$ cat src/rtl/lcd_write_arbiter.sv
// lcd_write_arbiter
// Shares one SPI byte-writer engine (9-bit words: {dc, byte}) between up to
// four word-stream requesters. A grant covers a whole burst (up to and
// including the word flagged with req_last), so a window-address command
// and the pixel data that follows it can never be interleaved with another
// stream. Requesters other than 0 are gated off until init_done is high.
//
// Build option: define LCD_ARB_ROUND_ROBIN_EN for round-robin arbitration
// between bursts. Without it, arbitration is fixed priority (lowest index
// wins) and no pointer register exists.

module lcd_write_arbiter #(
    parameter int NUM_REQ = 3,
    parameter int DW      = 9
) (
    input  logic                  sys_clk,
    input  logic                  sys_rst,
    input  logic                  init_done,
    input  logic [NUM_REQ-1:0]    req_valid,
    input  logic [NUM_REQ-1:0]    req_last,
    input  logic [NUM_REQ*DW-1:0] req_data,
    output logic [NUM_REQ-1:0]    req_ready,
    output logic [DW-1:0]         wr_data,
    output logic                  wr_en,
    input  logic                  wr_done,
    output logic [1:0]            grant_id,
    output logic                  busy
);

    // Internal vectors are padded to the maximum requester count so that a
    // 2-bit index can address them without running off the end.
    localparam int MAX_REQ = 4;

    typedef enum logic [1:0] {
        ST_IDLE  = 2'd0,
        ST_ISSUE = 2'd1,
        ST_WAIT  = 2'd2,
        ST_HOLD  = 2'd3
    } state_t;

    state_t                 state_r;
    logic                   last_q_r;
    logic                   wr_en_r;
    logic [DW-1:0]          wr_data_r;
    logic [NUM_REQ-1:0]     req_ready_r;
    logic [1:0]             grant_id_r;
    logic                   busy_r;

    logic [MAX_REQ-1:0]     valid_pad_s;
    logic [MAX_REQ-1:0]     last_pad_s;
    logic [MAX_REQ*DW-1:0]  data_pad_s;
    logic [MAX_REQ-1:0]     eligible_s;
    logic                   any_eligible_s;
    logic [1:0]             winner_s;

    // Next index in the ring of implemented requesters.
    function automatic logic [1:0] next_idx(input logic [1:0] idx);
        logic [1:0] nxt;
        if (idx == 2'(NUM_REQ - 1)) begin
            nxt = 2'd0;
        end else begin
            nxt = idx + 2'd1;
        end
        return nxt;
    endfunction

    // One-hot ready pattern for a given requester index.
    function automatic logic [NUM_REQ-1:0] onehot_ready(input logic [1:0] idx);
        logic [MAX_REQ-1:0] vec;
        vec = 4'b0001 << idx;
        return vec[NUM_REQ-1:0];
    endfunction

    // Word mux out of the padded data bus.
    function automatic logic [DW-1:0] pick_word(input logic [MAX_REQ*DW-1:0] bus,
                                                input logic [1:0]            idx);
        logic [DW-1:0] word;
        case (idx)
            2'd0:    word = bus[0*DW +: DW];
            2'd1:    word = bus[1*DW +: DW];
            2'd2:    word = bus[2*DW +: DW];
            2'd3:    word = bus[3*DW +: DW];
            default: word = '0;
        endcase
        return word;
    endfunction

    // Pad request inputs to four lanes; absent lanes read as idle.
    always_comb begin
        valid_pad_s = '0;
        last_pad_s  = '0;
        data_pad_s  = '0;
        valid_pad_s[NUM_REQ-1:0]    = req_valid;
        last_pad_s[NUM_REQ-1:0]     = req_last;
        data_pad_s[NUM_REQ*DW-1:0]  = req_data;
    end

    // Requester 0 (init sequencer) is always eligible; others wait for init_done.
    always_comb begin
        eligible_s    = '0;
        eligible_s[0] = valid_pad_s[0];
        for (int i = 1; i < MAX_REQ; i++) begin
            eligible_s[i] = valid_pad_s[i] & init_done;
        end
        any_eligible_s = |eligible_s;
    end

`ifdef LCD_ARB_ROUND_ROBIN_EN
    logic [1:0] rr_ptr_r;

    // Round-robin pick: first eligible requester at or after rr_ptr_r.
    always_comb begin : rr_pick
        logic [1:0] idx;
        logic       found;
        winner_s = 2'd0;
        idx      = rr_ptr_r;
        found    = 1'b0;
        for (int k = 0; k < NUM_REQ; k++) begin
            winner_s = (!found && eligible_s[idx]) ? idx : winner_s;
            found    = found | eligible_s[idx];
            idx      = next_idx(idx);
        end
    end

    // Advance the pointer past the requester whose burst just ended.
    always_ff @(posedge sys_clk) begin
        if (sys_rst) begin
            rr_ptr_r <= 2'd0;
        end else if (state_r == ST_WAIT && wr_done && last_q_r) begin
            rr_ptr_r <= next_idx(grant_id_r);
        end else begin
            rr_ptr_r <= rr_ptr_r;
        end
    end
`else
    // Fixed priority pick: lowest eligible index wins.
    always_comb begin
        winner_s = 2'd0;
        for (int i = MAX_REQ - 1; i >= 0; i--) begin
            winner_s = eligible_s[i] ? 2'(i) : winner_s;
        end
    end
`endif

    // Burst FSM; wr_en/req_ready are loaded on entry to ISSUE so that they are
    // high for exactly the single ISSUE cycle.
    always_ff @(posedge sys_clk) begin
        if (sys_rst) begin
            state_r     <= ST_IDLE;
            wr_en_r     <= 1'b0;
            wr_data_r   <= '0;
            req_ready_r <= '0;
            grant_id_r  <= 2'd0;
            busy_r      <= 1'b0;
            last_q_r    <= 1'b0;
        end else begin
            wr_en_r     <= 1'b0;
            req_ready_r <= '0;
            case (state_r)
                ST_IDLE: begin
                    if (any_eligible_s) begin
                        grant_id_r  <= winner_s;
                        wr_data_r   <= pick_word(data_pad_s, winner_s);
                        last_q_r    <= last_pad_s[winner_s];
                        wr_en_r     <= 1'b1;
                        req_ready_r <= onehot_ready(winner_s);
                        busy_r      <= 1'b1;
                        state_r     <= ST_ISSUE;
                    end else begin
                        state_r     <= ST_IDLE;
                    end
                end
                ST_ISSUE: begin
                    state_r <= ST_WAIT;
                end
                ST_WAIT: begin
                    if (wr_done) begin
                        if (last_q_r) begin
                            busy_r  <= 1'b0;
                            state_r <= ST_IDLE;
                        end else begin
                            state_r <= ST_HOLD;
                        end
                    end else begin
                        state_r <= ST_WAIT;
                    end
                end
                ST_HOLD: begin
                    // Burst lock: only the owner is looked at, init gating is
                    // deliberately not re-applied mid-burst.
                    if (valid_pad_s[grant_id_r]) begin
                        wr_data_r   <= pick_word(data_pad_s, grant_id_r);
                        last_q_r    <= last_pad_s[grant_id_r];
                        wr_en_r     <= 1'b1;
                        req_ready_r <= onehot_ready(grant_id_r);
                        state_r     <= ST_ISSUE;
                    end else begin
                        state_r     <= ST_HOLD;
                    end
                end
                default: begin
                    busy_r  <= 1'b0;
                    state_r <= ST_IDLE;
                end
            endcase
        end
    end

    assign wr_en     = wr_en_r;
    assign wr_data   = wr_data_r;
    assign req_ready = req_ready_r;
    assign grant_id  = grant_id_r;
    assign busy      = busy_r;

    lcd_write_arbiter_chk #(
        .NUM_REQ (NUM_REQ)
    ) u_chk (
        .sys_clk   (sys_clk),
        .sys_rst   (sys_rst),
        .req_ready (req_ready_r),
        .wr_en     (wr_en_r),
        .busy      (busy_r)
    );

endmodule

// Handshake invariants of the arbiter outputs.
module lcd_write_arbiter_chk #(
    parameter int NUM_REQ = 3
) (
    input  logic               sys_clk,
    input  logic               sys_rst,
    input  logic [NUM_REQ-1:0] req_ready,
    input  logic               wr_en,
    input  logic               busy
);

    // At most one ready, ready always coincides with wr_en, wr_en implies busy.
    always @(posedge sys_clk) begin
        if (!sys_rst) begin
            a_ready_onehot: assert ($onehot0(req_ready));
            a_ready_wr_en:  assert ((|req_ready) == wr_en);
            a_wr_en_busy:   assert (!wr_en || busy);
        end
    end

endmodule

$ cat config.mk
export PLATFORM = ihp-sg13g2
export DESIGN_NAME = lcd_write_arbiter
export DESIGN_NICKNAME = d
export VERILOG_FILES = /design/src/rtl/lcd_write_arbiter.sv
export SDC_FILE = /design/constraint.sdc
export NUM_CORES = 1
export LEC_CHECK = 0
export ABC_AREA = 1
export BUFFER_PORTS_ARGS = -buffer_cell sg13g2_buf_2
export CORE_MARGIN = 24
export CORE_UTILIZATION = 40
export DETAILED_ROUTE_END_ITERATION = 10
export GPL_TIMING_DRIVEN = 1
export PLACE_DENSITY_LB_ADDON = 0.2
export SYNTH_ARGS = -nofsm -noshare
export SYNTH_HDL_FRONTEND = slang
export SYNTH_HIERARCHICAL = 1
export SYNTH_SLANG_ARGS = --single-unit
$ cat constraint.sdc
create_clock -name sys_clk -period 1.9 [get_ports sys_clk]
set_input_delay 0.19 -clock sys_clk [delete_from_list [all_inputs] [get_ports sys_clk]]
set_output_delay 0.19 -clock sys_clk [all_outputs]
set_load 0.05 [all_outputs]
==> insert_results.sql, run 1 <==
INSERT INTO impl_metrics (metric_group, metric, value, unit) VALUES
('power', 'vdd.ir_drop.worst', '1.18', 'mV'),
('logic_synthesis', 'synth.distinct_cells', '22', ''),
('global_route', 'grt_max_degree', '9', ''),
('sta', 'worst_slew_margin_rel', '0.902', ''),
('layout', 'nFillCells', '441', ''),
('worst_hold_path', 'worstHoldStart', 'req_valid[0]', ''),
('setup_path', 'cpMaxStageDelayCell', 'dfrbpq_1', ''),
('sta', 'worst_clock_skew', '0.00277', 'ns'),
('routing', 'route.vias.total', '1642', ''),
('clock_tree', 'count_of_instances_resized_after_the_clock_tree_is_built', '0', ''),
('setup_path', 'startpoint_type', 'flip-flop', ''),
('placement', 'placement.io_buffers', '52', ''),
('worst_hold_path', 'holdCritPathClass', 'in2reg', ''),
('layout', 'area_delta_synth_final', '22.9', '%'),
('routing', 'dr.first_iter.drc_count', '84', ''),
('sta', 'period_share', '0.664', ''),
('sta', 'slew_at_the_pin_closest_to_its_max_slew_limit', '0.247', 'ns'),
('layout', 'antenna_fix_cells', '0', ''),
('layout', 'final_common_cell', 'nand2_1', ''),
('routing', 'route.final.wire_length', '6760', 'um'),
('sta', 'final-max-slew-violation-count', '0', ''),
('setup_path', 'cp_data_arrival_time', '1.32', 'ns'),
('logic_synthesis', 'synthesis.yosys.warnings', '3', ''),
('sta', 'tns', '0', 'ns'),
('routing', 'metal2_length', '3520', 'um'),
('power', 'totalPowerFinal', '1.13', 'mW'),
('sta', 'finalHoldViolations', '0', ''),
('placement', 'hpwlAfterDp', '5710', 'um'),
('clock_tree', 'numClockSinks', '19', ''),
('floorplan', 'placeableCoreArea', '6780', 'um^2'),
('floorplan', 'initial_utilization', '0.431', ''),
('logic_synthesis', 'synth.ff_latch_count', '19', ''),
('clock_tree', 'hold_buffers', '0', ''),
('setup_path', 'worstPathRequired', '1.96', 'ns'),
('clock_tree', 'number_of_buffers_inserted_by_post_cts_setup_repair', '0', ''),
('logic_synthesis', 'netlist_area', '2920', 'um^2'),
('global_route', 'grt_first_pass_wirelength', '10600', 'um'),
('layout', 'final_instance_area', '3590', 'um^2'),
('floorplan', 'die_h', '133', 'um'),
('clock_tree', 'cts_made_buffers', '5', ''),
('setup_path', 'crit-reg2reg-launch', 'state_r[0]', ''),
('placement', 'finalWeightedCongestion', '0.497', ''),
('floorplan', 'chipWidth', '133', 'um'),
('sta', 'fmaxAchievable', '793', 'MHz'),
('logic_synthesis', 'post_synth.cell_area_avg', '11.9', 'um^2'),
('sta', 'finalCriticalPeriod', '1.26', 'ns'),
('layout', 'final_cell_mix', 'nand2_1 (69), buf_2 (52), nor2_1 (31)', ''),
('routing', 'wl_metal3', '3090', 'um'),
('clock_tree', 'clkTransAtPathRegs', '0.04', 'ns'),
('logic_synthesis', 'synth.top_cells.by_area', 'dfrbpq_1 (32%), nand2_1 (17%), nor2_1 (7.7%), nand2_2 (6.3%), a21oi_1 (6.2%)', ''),
('routing', 'post-route-drc-count', '0', ''),
('clock_tree', 'cts_root_buffer', 'buf_4', ''),
('setup_path', 'cp_slowest_stage_delay', '0.22', 'ns'),
('layout', 'final_layout_size_suffix_gt1_frac', '0.320', ''),
('setup_path', 'cp_max_fo', '8', ''),
('floorplan', 'count_of_pins_on_the_block_boundary', '53', ''),
('floorplan', 'floorplan.rows', '21', ''),
('status', 'run_status', 'completed', ''),
('power', 'leakagePower', '210', 'nW'),
('setup_path', 'worst_path_dominant_cell_family', 'simple AND/OR/NAND/NOR gates', ''),
('clock_tree', 'cts_tree', 'done', ''),
('logic_synthesis', 'sequential_element_share_of_the_synthesized_area', '0.319', ''),
('sta', 'finalSetupViolCount', '0', ''),
('setup_path', 'timing_worst_setup_path_type', 'reg2reg', ''),
('logic_synthesis', 'synth.largest_area_cell', 'dfrbpq_1', ''),
('layout', 'nNetsFinal', '366', ''),
('global_route', 'overflow', '0', ''),
('power', 'p_per_area', '314', 'nW/um^2'),
('setup_path', 'worstSetupEndpointType', 'flip-flop', ''),
('logic_synthesis', 'synthesis.instances', '245', ''),
('setup_path', 'crit_chain', 'nand2_2, buf_1, nor2_2, nand2_1, nand2_2, nor2_2, buf_1, nand2_1, a21oi_2', '');
## report_power, final
part           switching (mW)  internal (mW)
combinational           0.209          0.116
clock                  0.0877         0.0981
sequential             0.0186          0.598
total                   0.316          0.812
## routing by layer
metal | vias up | track usage | part of all wire
Metal4 | 0 | 0 | 0.021
Metal2 | 691 | 0.127 | 0.52
Metal3 | 25 | 0.0890 | 0.46
Metal1 | 926 | - | -
Metal5 | - | 0 | 0
## metrics by stage
stage	setup WS, ns	hold slack [ns]	cells	utilization
2_1_floorplan	0.823	0.240	263	-
3_3_place_gp	0.679	0.292	322	0.518
3_5_place_dp	0.626	0.295	322	0.518
4_1_cts	0.631	0.229	328	0.529
5_1_grt	0.538	0.243	328	0.529
6_report	0.639	0.238	328	0.529
## final cells by class
class / instances / area, um^2 / share of cell area
Multi-Input combinational cell: 196 / 1740 / 0.484
Sequential cell: 19 / 931 / 0.259
Timing Repair Buffer: 68 / 588 / 0.164
Tie cell: 19 / 138 / 0.0384
Inverter: 20 / 120 / 0.0334
Clock buffer: 5 / 72.6 / 0.0202
Clock inverter: 1 / 5.44 / 0.00152
## worst paths after layout
kind | slack (ns) | cells after the start | endpoint
worst max-delay path | 0.64 | 9 | wr_data[8]
worst max register to register | 0.64 | 9 | wr_data[8]
worst min register to register | 0.31 | 2 | busy
worst min-delay path | 0.24 | 3 | req_ready[0]
## logic make-up after synthesis
group                  count (synthesis)  share of synthesized area
AO/OA/AOI/OAI                         32                      0.118
flip-flops                            19                      0.319
AND/OR/NAND/NOR                      164                      0.476
other                                  1                    0.00248
buffers and inverters                 29                     0.0845
## worst reg2reg max path, stage delays in order (launching register included)
cell and delay [ns]:
dfrbpq_1 0.22, nand2_2 0.06, buf_1 0.18, nor2_2 0.07, nand2_1 0.06, nand2_2 0.07, nor2_2 0.11, buf_1 0.19
nand2_1 0.10, a21oi_2 0.08
## sequential cells by signal (all words and copies together), names as in the netlist
signal     flops
state_r        2
busy           1
last_q_r       1
grant_id       2
wr_data        9
wr_en          1
req_ready      3
## synth_stat cells
cell	instances
a21oi_1	20
a21oi_2	10
buf_1	2
buf_2	3
buf_4	1
buf_8	3
dfrbpq_1	19
inv_1	16
inv_2	3
inv_4	1
nand2_1	69
nand2_2	17
nand2b_1	3
nand3_1	2
nand3b_1	1
nor2_1	31
nor2_2	6
nor2b_1	11
nor2b_2	11
nor3_1	13
o21ai_1	2
tiehi	1
Note: power is estimated with default switching activity, not from simulation.
==> run 2, diff against run 1 <==
clock period = 1.1 ns   (was 1.9 ns; I/O delays follow)
==> run 2 against run 1 <==
Net effect: sequential cell count is the same; clock-buffer cell count is the same; global-route usage shrank 0.057 points; core utilization grew 1.6 points; maximum frequency grew 25%; design area grew 3.0%; worst hold slack lost 0.17 ns; clock skew grew 0.0020 ns; cell count grew 1.8%; setup slack lost 0.55 ns; largest power group unchanged.
==> insert_results.sql, run 2 (synthesis gave the netlist of run 1 again) <==
INSERT INTO impl_metrics (metric_group, metric, value, unit) VALUES
('status', 'run_status', 'completed', ''),
('sta', 'period_share', '0.919', ''),
('layout', 'stdcell_count', '334', ''),
('routing', 'route.antenna.remaining_nets', '0', ''),
('setup_path', 'startpoint_type', 'flip-flop', ''),
('setup_path', 'critPathLaunch', 'state_r[1]', ''),
('run', 'max-cap-violations', '0', ''),
('routing', 'post_drt_via_cell_ratio', '4.87', ''),
('worst_hold_path', 'worstHoldStart', 'sys_rst', ''),
('sta', 'setup_slack', '0.0887', 'ns'),
('routing', 'route.final.wire_length', '6620', 'um'),
('placement', 'placed_cells', '325', ''),
('placement', 'hpwlAfterDp', '5560', 'um'),
('clock_tree', 'cts_made_buffers', '5', ''),
('power', 'totalPowerFinal', '1.98', 'mW'),
('sta', 'worst_slew_margin_rel', '0.906', ''),
('floorplan', 'chipWidth', '133', 'um'),
('routing', 'drt_pre_antenna_iters', '4', ''),
('clock_tree', 'worst_skew_pair_latency', '0.19', 'ns'),
('floorplan', 'placeableCoreArea', '6780', 'um^2'),
('layout', 'final_layout_size_suffix_gt1_frac', '0.356', ''),
('sta', 'fanout_violations', '0', ''),
('routing', 'wl_metal3', '3140', 'um'),
('setup_path', 'crit_chain', 'nand2_2, buf_4, buf_1, a21oi_1, nand2_1, nor2b_2, nand2_2, a21oi_2', ''),
('sta', 'tns', '0', 'ns'),
('layout', 'nNetsFinal', '372', ''),
('global_route', 'overflow', '0', ''),
('setup_path', 'worstSetupEndpointType', 'flip-flop', ''),
('routing', 'wl_per_cell', '19.8', 'um'),
('layout', 'final_common_cell', 'nand2_1', ''),
('clock_tree', 'cts_tree', 'done', ''),
('setup_path', 'cp_slowest_stage_delay', '0.22', 'ns'),
('sta', 'finalSetupViolCount', '0', ''),
('power', 'leakagePower', '204', 'nW'),
('clock_tree', 'hold_buffers', '0', ''),
('sta', 'finalHoldViolations', '0', ''),
('power', 'vdd.ir_drop.worst', '10.1', 'mV'),
('sta', 'fmaxAchievable', '989', 'MHz'),
('global_route', 'grt_max_degree', '9', ''),
('routing', 'post-route-drc-count', '0', ''),
('setup_path', 'critical_path.most_common_cell', 'nand2_2', ''),
('setup_path', 'cp_max_fo', '7', ''),
('setup_path', 'worstPathRequired', '1.16', 'ns'),
('layout', 'final_cell_mix', 'nand2_1 (69), buf_2 (56), nor2_1 (31)', ''),
('floorplan', 'count_of_pins_on_the_block_boundary', '53', ''),
('setup_path', 'crit-reg2reg-launch', 'state_r[1]', ''),
('placement', 'place_worst_setup_slack', '0.0384', 'ns'),
('global_route', 'grt_first_pass_wirelength', '10400', 'um'),
('global_route', 'grt_pass1_vias', '1771', ''),
('floorplan', 'die-area', '17800', 'um^2'),
('routing', 'route.vias.total', '1625', ''),
('setup_path', 'timing_worst_setup_path_type', 'reg2reg', ''),
('clock_tree', 'numClockSinks', '19', ''),
('placement', 'finalWeightedCongestion', '0.495', ''),
('floorplan', 'floorplan.tapcells', '0', ''),
('layout', 'largest_register_ff_count', '9', ''),
('sta', 'rsz0062_at_grt', 'true', ''),
('worst_hold_path', 'holdCritPathClass', 'in2reg', ''),
('routing', 'metal2_length', '3340', 'um'),
('power', 'p_per_area', '535', 'nW/um^2'),
('clock_tree', 'clkTransAtPathRegs', '0.04', 'ns'),
('sta', 'final-max-slew-violation-count', '0', ''),
('sta', 'worst_clock_skew', '0.00473', 'ns'),
('layout', 'antenna_fix_cells', '0', ''),
('routing', 'metal4_wire_len', '152', 'um'),
('global_route', 'antenna_found_initial', '0', ''),
('floorplan', 'floorplan.rows', '21', ''),
('placement', 'placement.io_buffers', '52', ''),
('floorplan', 'die_h', '133', 'um'),
('floorplan', 'initial_utilization', '0.431', ''),
('routing', 'dr.first_iter.drc_count', '89', ''),
('global_route', 'grtUsageTotal', '0.0524', ''),
('clock_tree', 'clock_tree_buf_depth', '2', ''),
('setup_path', 'timing.critical_path.buf_inv', '2', ''),
('setup_path', 'cp_data_arrival_time', '1.07', 'ns'),
('layout', 'area_delta_synth_final', '26.6', '%'),
('clock_tree', 'cts_root_buffer', 'buf_4', ''),
('sta', 'slew_at_the_pin_closest_to_its_max_slew_limit', '0.235', 'ns'),
('sta', 'finalCriticalPeriod', '1.01', 'ns'),
('layout', 'nFillCells', '450', ''),
('clock_tree', 'clock_tree.htree_level_count', '2', ''),
('setup_path', 'cpMaxStageDelayCell', 'dfrbpq_2', ''),
('setup_path', 'worst_path_dominant_cell_family', 'simple AND/OR/NAND/NOR gates', '');
-- run 2: changes by cell type in the layout (fill, tap and decap cells not counted), sizes merged --
cell	previous run	this run
buf	73	79
-- run 2: repair_timing --
item,CTS,global route
gates resized for setup,0,7
endpoints found under the setup margin,0,10
setup buffers,0,3
-- run 2: area by class of cell --
type | instances | area [um^2] | area share
timing repair buffer | 74 | 684 | 0.185
clock inverter | 1 | 5.44 | 0.00147
multi-input combinational | 196 | 1740 | 0.471
clock buffer | 5 | 72.6 | 0.0196
sequential | 19 | 938 | 0.254
tie | 19 | 138 | 0.0373
inverter | 20 | 120 | 0.0324
-- run 2: worst register-to-register path: stages (launching register included) --
cell and delay [ns]:
dfrbpq_2 0.22, nand2_2 0.09, buf_4 0.10, buf_1 0.12, a21oi_1 0.09, nand2_1 0.09
nor2b_2 0.10, nand2_2 0.03, a21oi_2 0.04
-- run 2: path summary, 6_finish.rpt --
path / to / slack (ns) / cells past startpoint
worst max register to register: wr_data[4] / 0.09 / 8
worst max-delay path: wr_data[4] / 0.09 / 8
worst min-delay path: wr_data[2] / 0.07 / 2
worst min register to register: busy / 0.30 / 2
-- run 2: power by group --
group / internal [mW] / switching [mW]
Sequential: 1.04 / 0.0306
Combinational: 0.227 / 0.365
Clock: 0.170 / 0.150
Total: 1.43 / 0.545
-- run 2: per-stage QoR --
stage          hold slack (ns)  area (um^2)  utilization
2_1_floorplan            0.160         3050            -
3_3_place_gp             0.259         3570        0.527
3_5_place_dp             0.261         3570        0.527
4_1_cts                 0.0645         3650        0.538
5_1_grt                 0.0556         3700        0.545
6_report                0.0668         3700        0.545
-- run 2: layer usage --
metal	global-route usage	share of wire	vias to the layer above
Metal4	0	0.023	0
Metal1	-	-	934
Metal2	0.119	0.50	668
Metal3	0.0930	0.47	23
Metal5	0	0	-
==> run 3, diff against run 2 <==
SETUP_SLACK_MARGIN = 0.4   (was unset)
==> run 3 against run 2 <==
Net effect: global-route usage is 0.60 points higher; combinational power is 28% higher; highest routed layer unchanged; sequential share of layout area is 3.0 points lower; core utilization up 7.3 points; setup slack improved by 0.0090 ns; clock power up 11%; critical endpoint is now last_q_r; clock skew grew 0.0011 ns; die area is the same; largest power group unchanged; total power grew 10%.
==> insert_results.sql, run 3 (synthesis gave the netlist of run 1 again) <==
INSERT INTO impl_metrics (metric_group, metric, value, unit) VALUES
('sta', 'final-max-slew-violation-count', '0', ''),
('setup_path', 'startpoint_type', 'flip-flop', ''),
('clock_tree', 'numClockSinks', '19', ''),
('sta', 'slew_at_the_pin_closest_to_its_max_slew_limit', '0.233', 'ns'),
('status', 'run_status', 'completed', ''),
('clock_tree', 'clock_tree_buf_depth', '2', ''),
('sta', 'fmaxAchievable', '998', 'MHz'),
('setup_path', 'timing.reg2reg.worst_path_depth', '9', ''),
('global_route', 'antenna_found_initial', '0', ''),
('clock_tree', 'cts_made_buffers', '5', ''),
('clock_tree', 'clkTransAtPathRegs', '0.04', 'ns'),
('clock_tree', 'worst_skew_pair_latency', '0.19', 'ns'),
('floorplan', 'initial_utilization', '0.431', ''),
('setup_path', 'worstSetupEndpointType', 'flip-flop', ''),
('worst_hold_path', 'worstHoldStart', 'sys_rst', ''),
('run', 'max-cap-violations', '0', ''),
('layout', 'nNetsFinal', '392', ''),
('layout', 'antenna_fix_cells', '0', ''),
('floorplan', 'die-area', '17800', 'um^2'),
('worst_hold_path', 'worst_hold_path.num_cells', '2', ''),
('setup_path', 'timing_worst_setup_path_type', 'reg2reg', ''),
('floorplan', 'floorplan.tapcells', '0', ''),
('routing', 'post-route-drc-count', '0', ''),
('setup_path', 'rr_endpoint', 'last_q_r', ''),
('power', 'leakagePower', '188', 'nW'),
('floorplan', 'floorplan.rows', '21', ''),
('global_route', 'grtUsageTotal', '0.0584', ''),
('layout', 'area_delta_synth_final', '43.6', '%'),
('routing', 'post_drt_via_cell_ratio', '5.01', ''),
('layout', 'final_cell_mix', 'buf_2 (56), nand2_1 (52), nand2_2 (34)', ''),
('global_route', 'grt_max_degree', '9', ''),
('global_route', 'grt_first_pass_wirelength', '11500', 'um'),
('layout', 'final_instance_area', '4190', 'um^2'),
('clock_tree', 'clock_tree.htree_level_count', '2', ''),
('setup_path', 'crit-reg2reg-launch', 'state_r[1]', ''),
('sta', 'rsz0062_at_grt', 'true', ''),
('floorplan', 'chipWidth', '133', 'um'),
('global_route', 'overflow', '0', ''),
('sta', 'tns', '0', 'ns'),
('placement', 'hpwlAfterDp', '5740', 'um'),
('setup_path', 'reg2reg_slack', '0.1', 'ns'),
('routing', 'drt_pre_antenna_iters', '4', ''),
('sta', 'worst_clock_skew', '0.00578', 'ns'),
('sta', 'finalCriticalPeriod', '1.00', 'ns'),
('worst_hold_path', 'holdPathEnd', 'wr_data[0]', ''),
('clock_tree', 'hold_buffers', '0', ''),
('clock_tree', 'cts_tree', 'done', ''),
('layout', 'final_layout_size_suffix_gt1_frac', '0.466', ''),
('sta', 'finalHoldViolations', '0', ''),
('sta', 'period_share', '0.911', ''),
('placement', 'placement.io_buffers', '52', ''),
('power', 'vdd.ir_drop.worst', '4.26', 'mV'),
('placement', 'placed_area', '3610', 'um^2'),
('floorplan', 'placeableCoreArea', '6780', 'um^2'),
('floorplan', 'count_of_pins_on_the_block_boundary', '53', ''),
('power', 'p_per_area', '519', 'nW/um^2'),
('clock_tree', 'cts_root_buffer', 'buf_4', ''),
('worst_hold_path', 'holdCritPathClass', 'in2reg', ''),
('setup_path', 'cp_max_fo', '5', ''),
('sta', 'worst_slew_margin_rel', '0.907', ''),
('setup_path', 'cp_data_arrival_time', '1.07', 'ns'),
('placement', 'finalWeightedCongestion', '0.516', ''),
('routing', 'dr.first_iter.drc_count', '73', ''),
('global_route', 'grt_pass1_vias', '1813', ''),
('routing', 'wl_per_cell', '21.3', 'um'),
('routing', 'route.vias.total', '1784', ''),
('sta', 'fanout_violations', '0', ''),
('floorplan', 'die_h', '133', 'um'),
('setup_path', 'worstPathRequired', '1.17', 'ns'),
('layout', 'largest_register_ff_count', '9', ''),
('routing', 'route.final.wire_length', '7590', 'um'),
('routing', 'route.antenna.remaining_nets', '0', ''),
('layout', 'final_common_cell', 'buf_2', ''),
('sta', 'finalSetupViolCount', '0', '');
## run 3: changes by cell type in the layout (fill, tap and decap cells not counted), sizes merged
cell  delta
buf     +22
## run 3: how the worst max path moves through the flow
stage	from	to	slack, ns	cells past startpoint
floorplan	grant_id[0]	wr_data[3]	0.14	9
global placement	grant_id[0]	wr_data[6]	0.09	9
detailed placement	grant_id[0]	wr_data[6]	0.09	9
CTS	grant_id[0]	wr_data[2]	0.13	11
global route	grant_id[0]	wr_data[0]	0.02	10
finish	state_r[1]	last_q_r	0.1	9
## run 3: final cells by class
type / count / area [um^2]
clock inverters: 1 / 5.44
repair buffers: 94 / 1010
tie cells: 19 / 138
flip-flops and latches: 19 / 938
multi-input cells: 196 / 1890
fillers: 393 / 2590
inverters: 20 / 127
clock buffers: 7 / 87.1
## run 3: timing repair
action                     4_1_cts  5_1_grt
cloned                           0        0
pin swaps                       10        7
gates resized for setup         40       17
setup buffers                   19        7
setup endpoints to repair       19       22
## run 3: routing by layer
| layer | vias up | track usage | wire [um] |
|---|---|---|---|
| Metal5 | - | 0 | 0 |
| Metal3 | 45 | 0.0954 | 3420 |
| Metal2 | 762 | 0.141 | 3930 |
| Metal1 | 977 | - | - |
| Metal4 | 0 | 0.00286 | 236 |
## run 3: stage by stage
stage | hold slack, ns | std cells | setup WS, ns | power, mW | utilization
2_1_floorplan | 0.160 | 263 | 0.136 | 1.51 | -
3_3_place_gp | 0.287 | 322 | 0.0942 | 1.67 | 0.532
3_5_place_dp | 0.289 | 322 | 0.0863 | 1.68 | 0.532
4_1_cts | 0.0894 | 349 | 0.126 | 2.15 | 0.599
5_1_grt | 0.0964 | 356 | 0.0236 | 2.29 | 0.619
6_report | 0.102 | 356 | 0.0976 | 2.18 | 0.619
## run 3: where the power goes
part	total, mW	switching (mW)	internal [mW]
sequential	1.07	0.0331	1.04
combinational	0.756	0.426	0.330
clock	0.354	0.164	0.190
## run 3: critical path, stage by stage, from the launching register on
cell,delay (ns)
dfrbpq_2,0.20
buf_1,0.08
nor2_2,0.08
nor2b_2,0.14
nor2_2,0.06
buf_8,0.09
buf_8,0.08
nor2b_2,0.05
nand2_2,0.06
a21oi_2,0.07
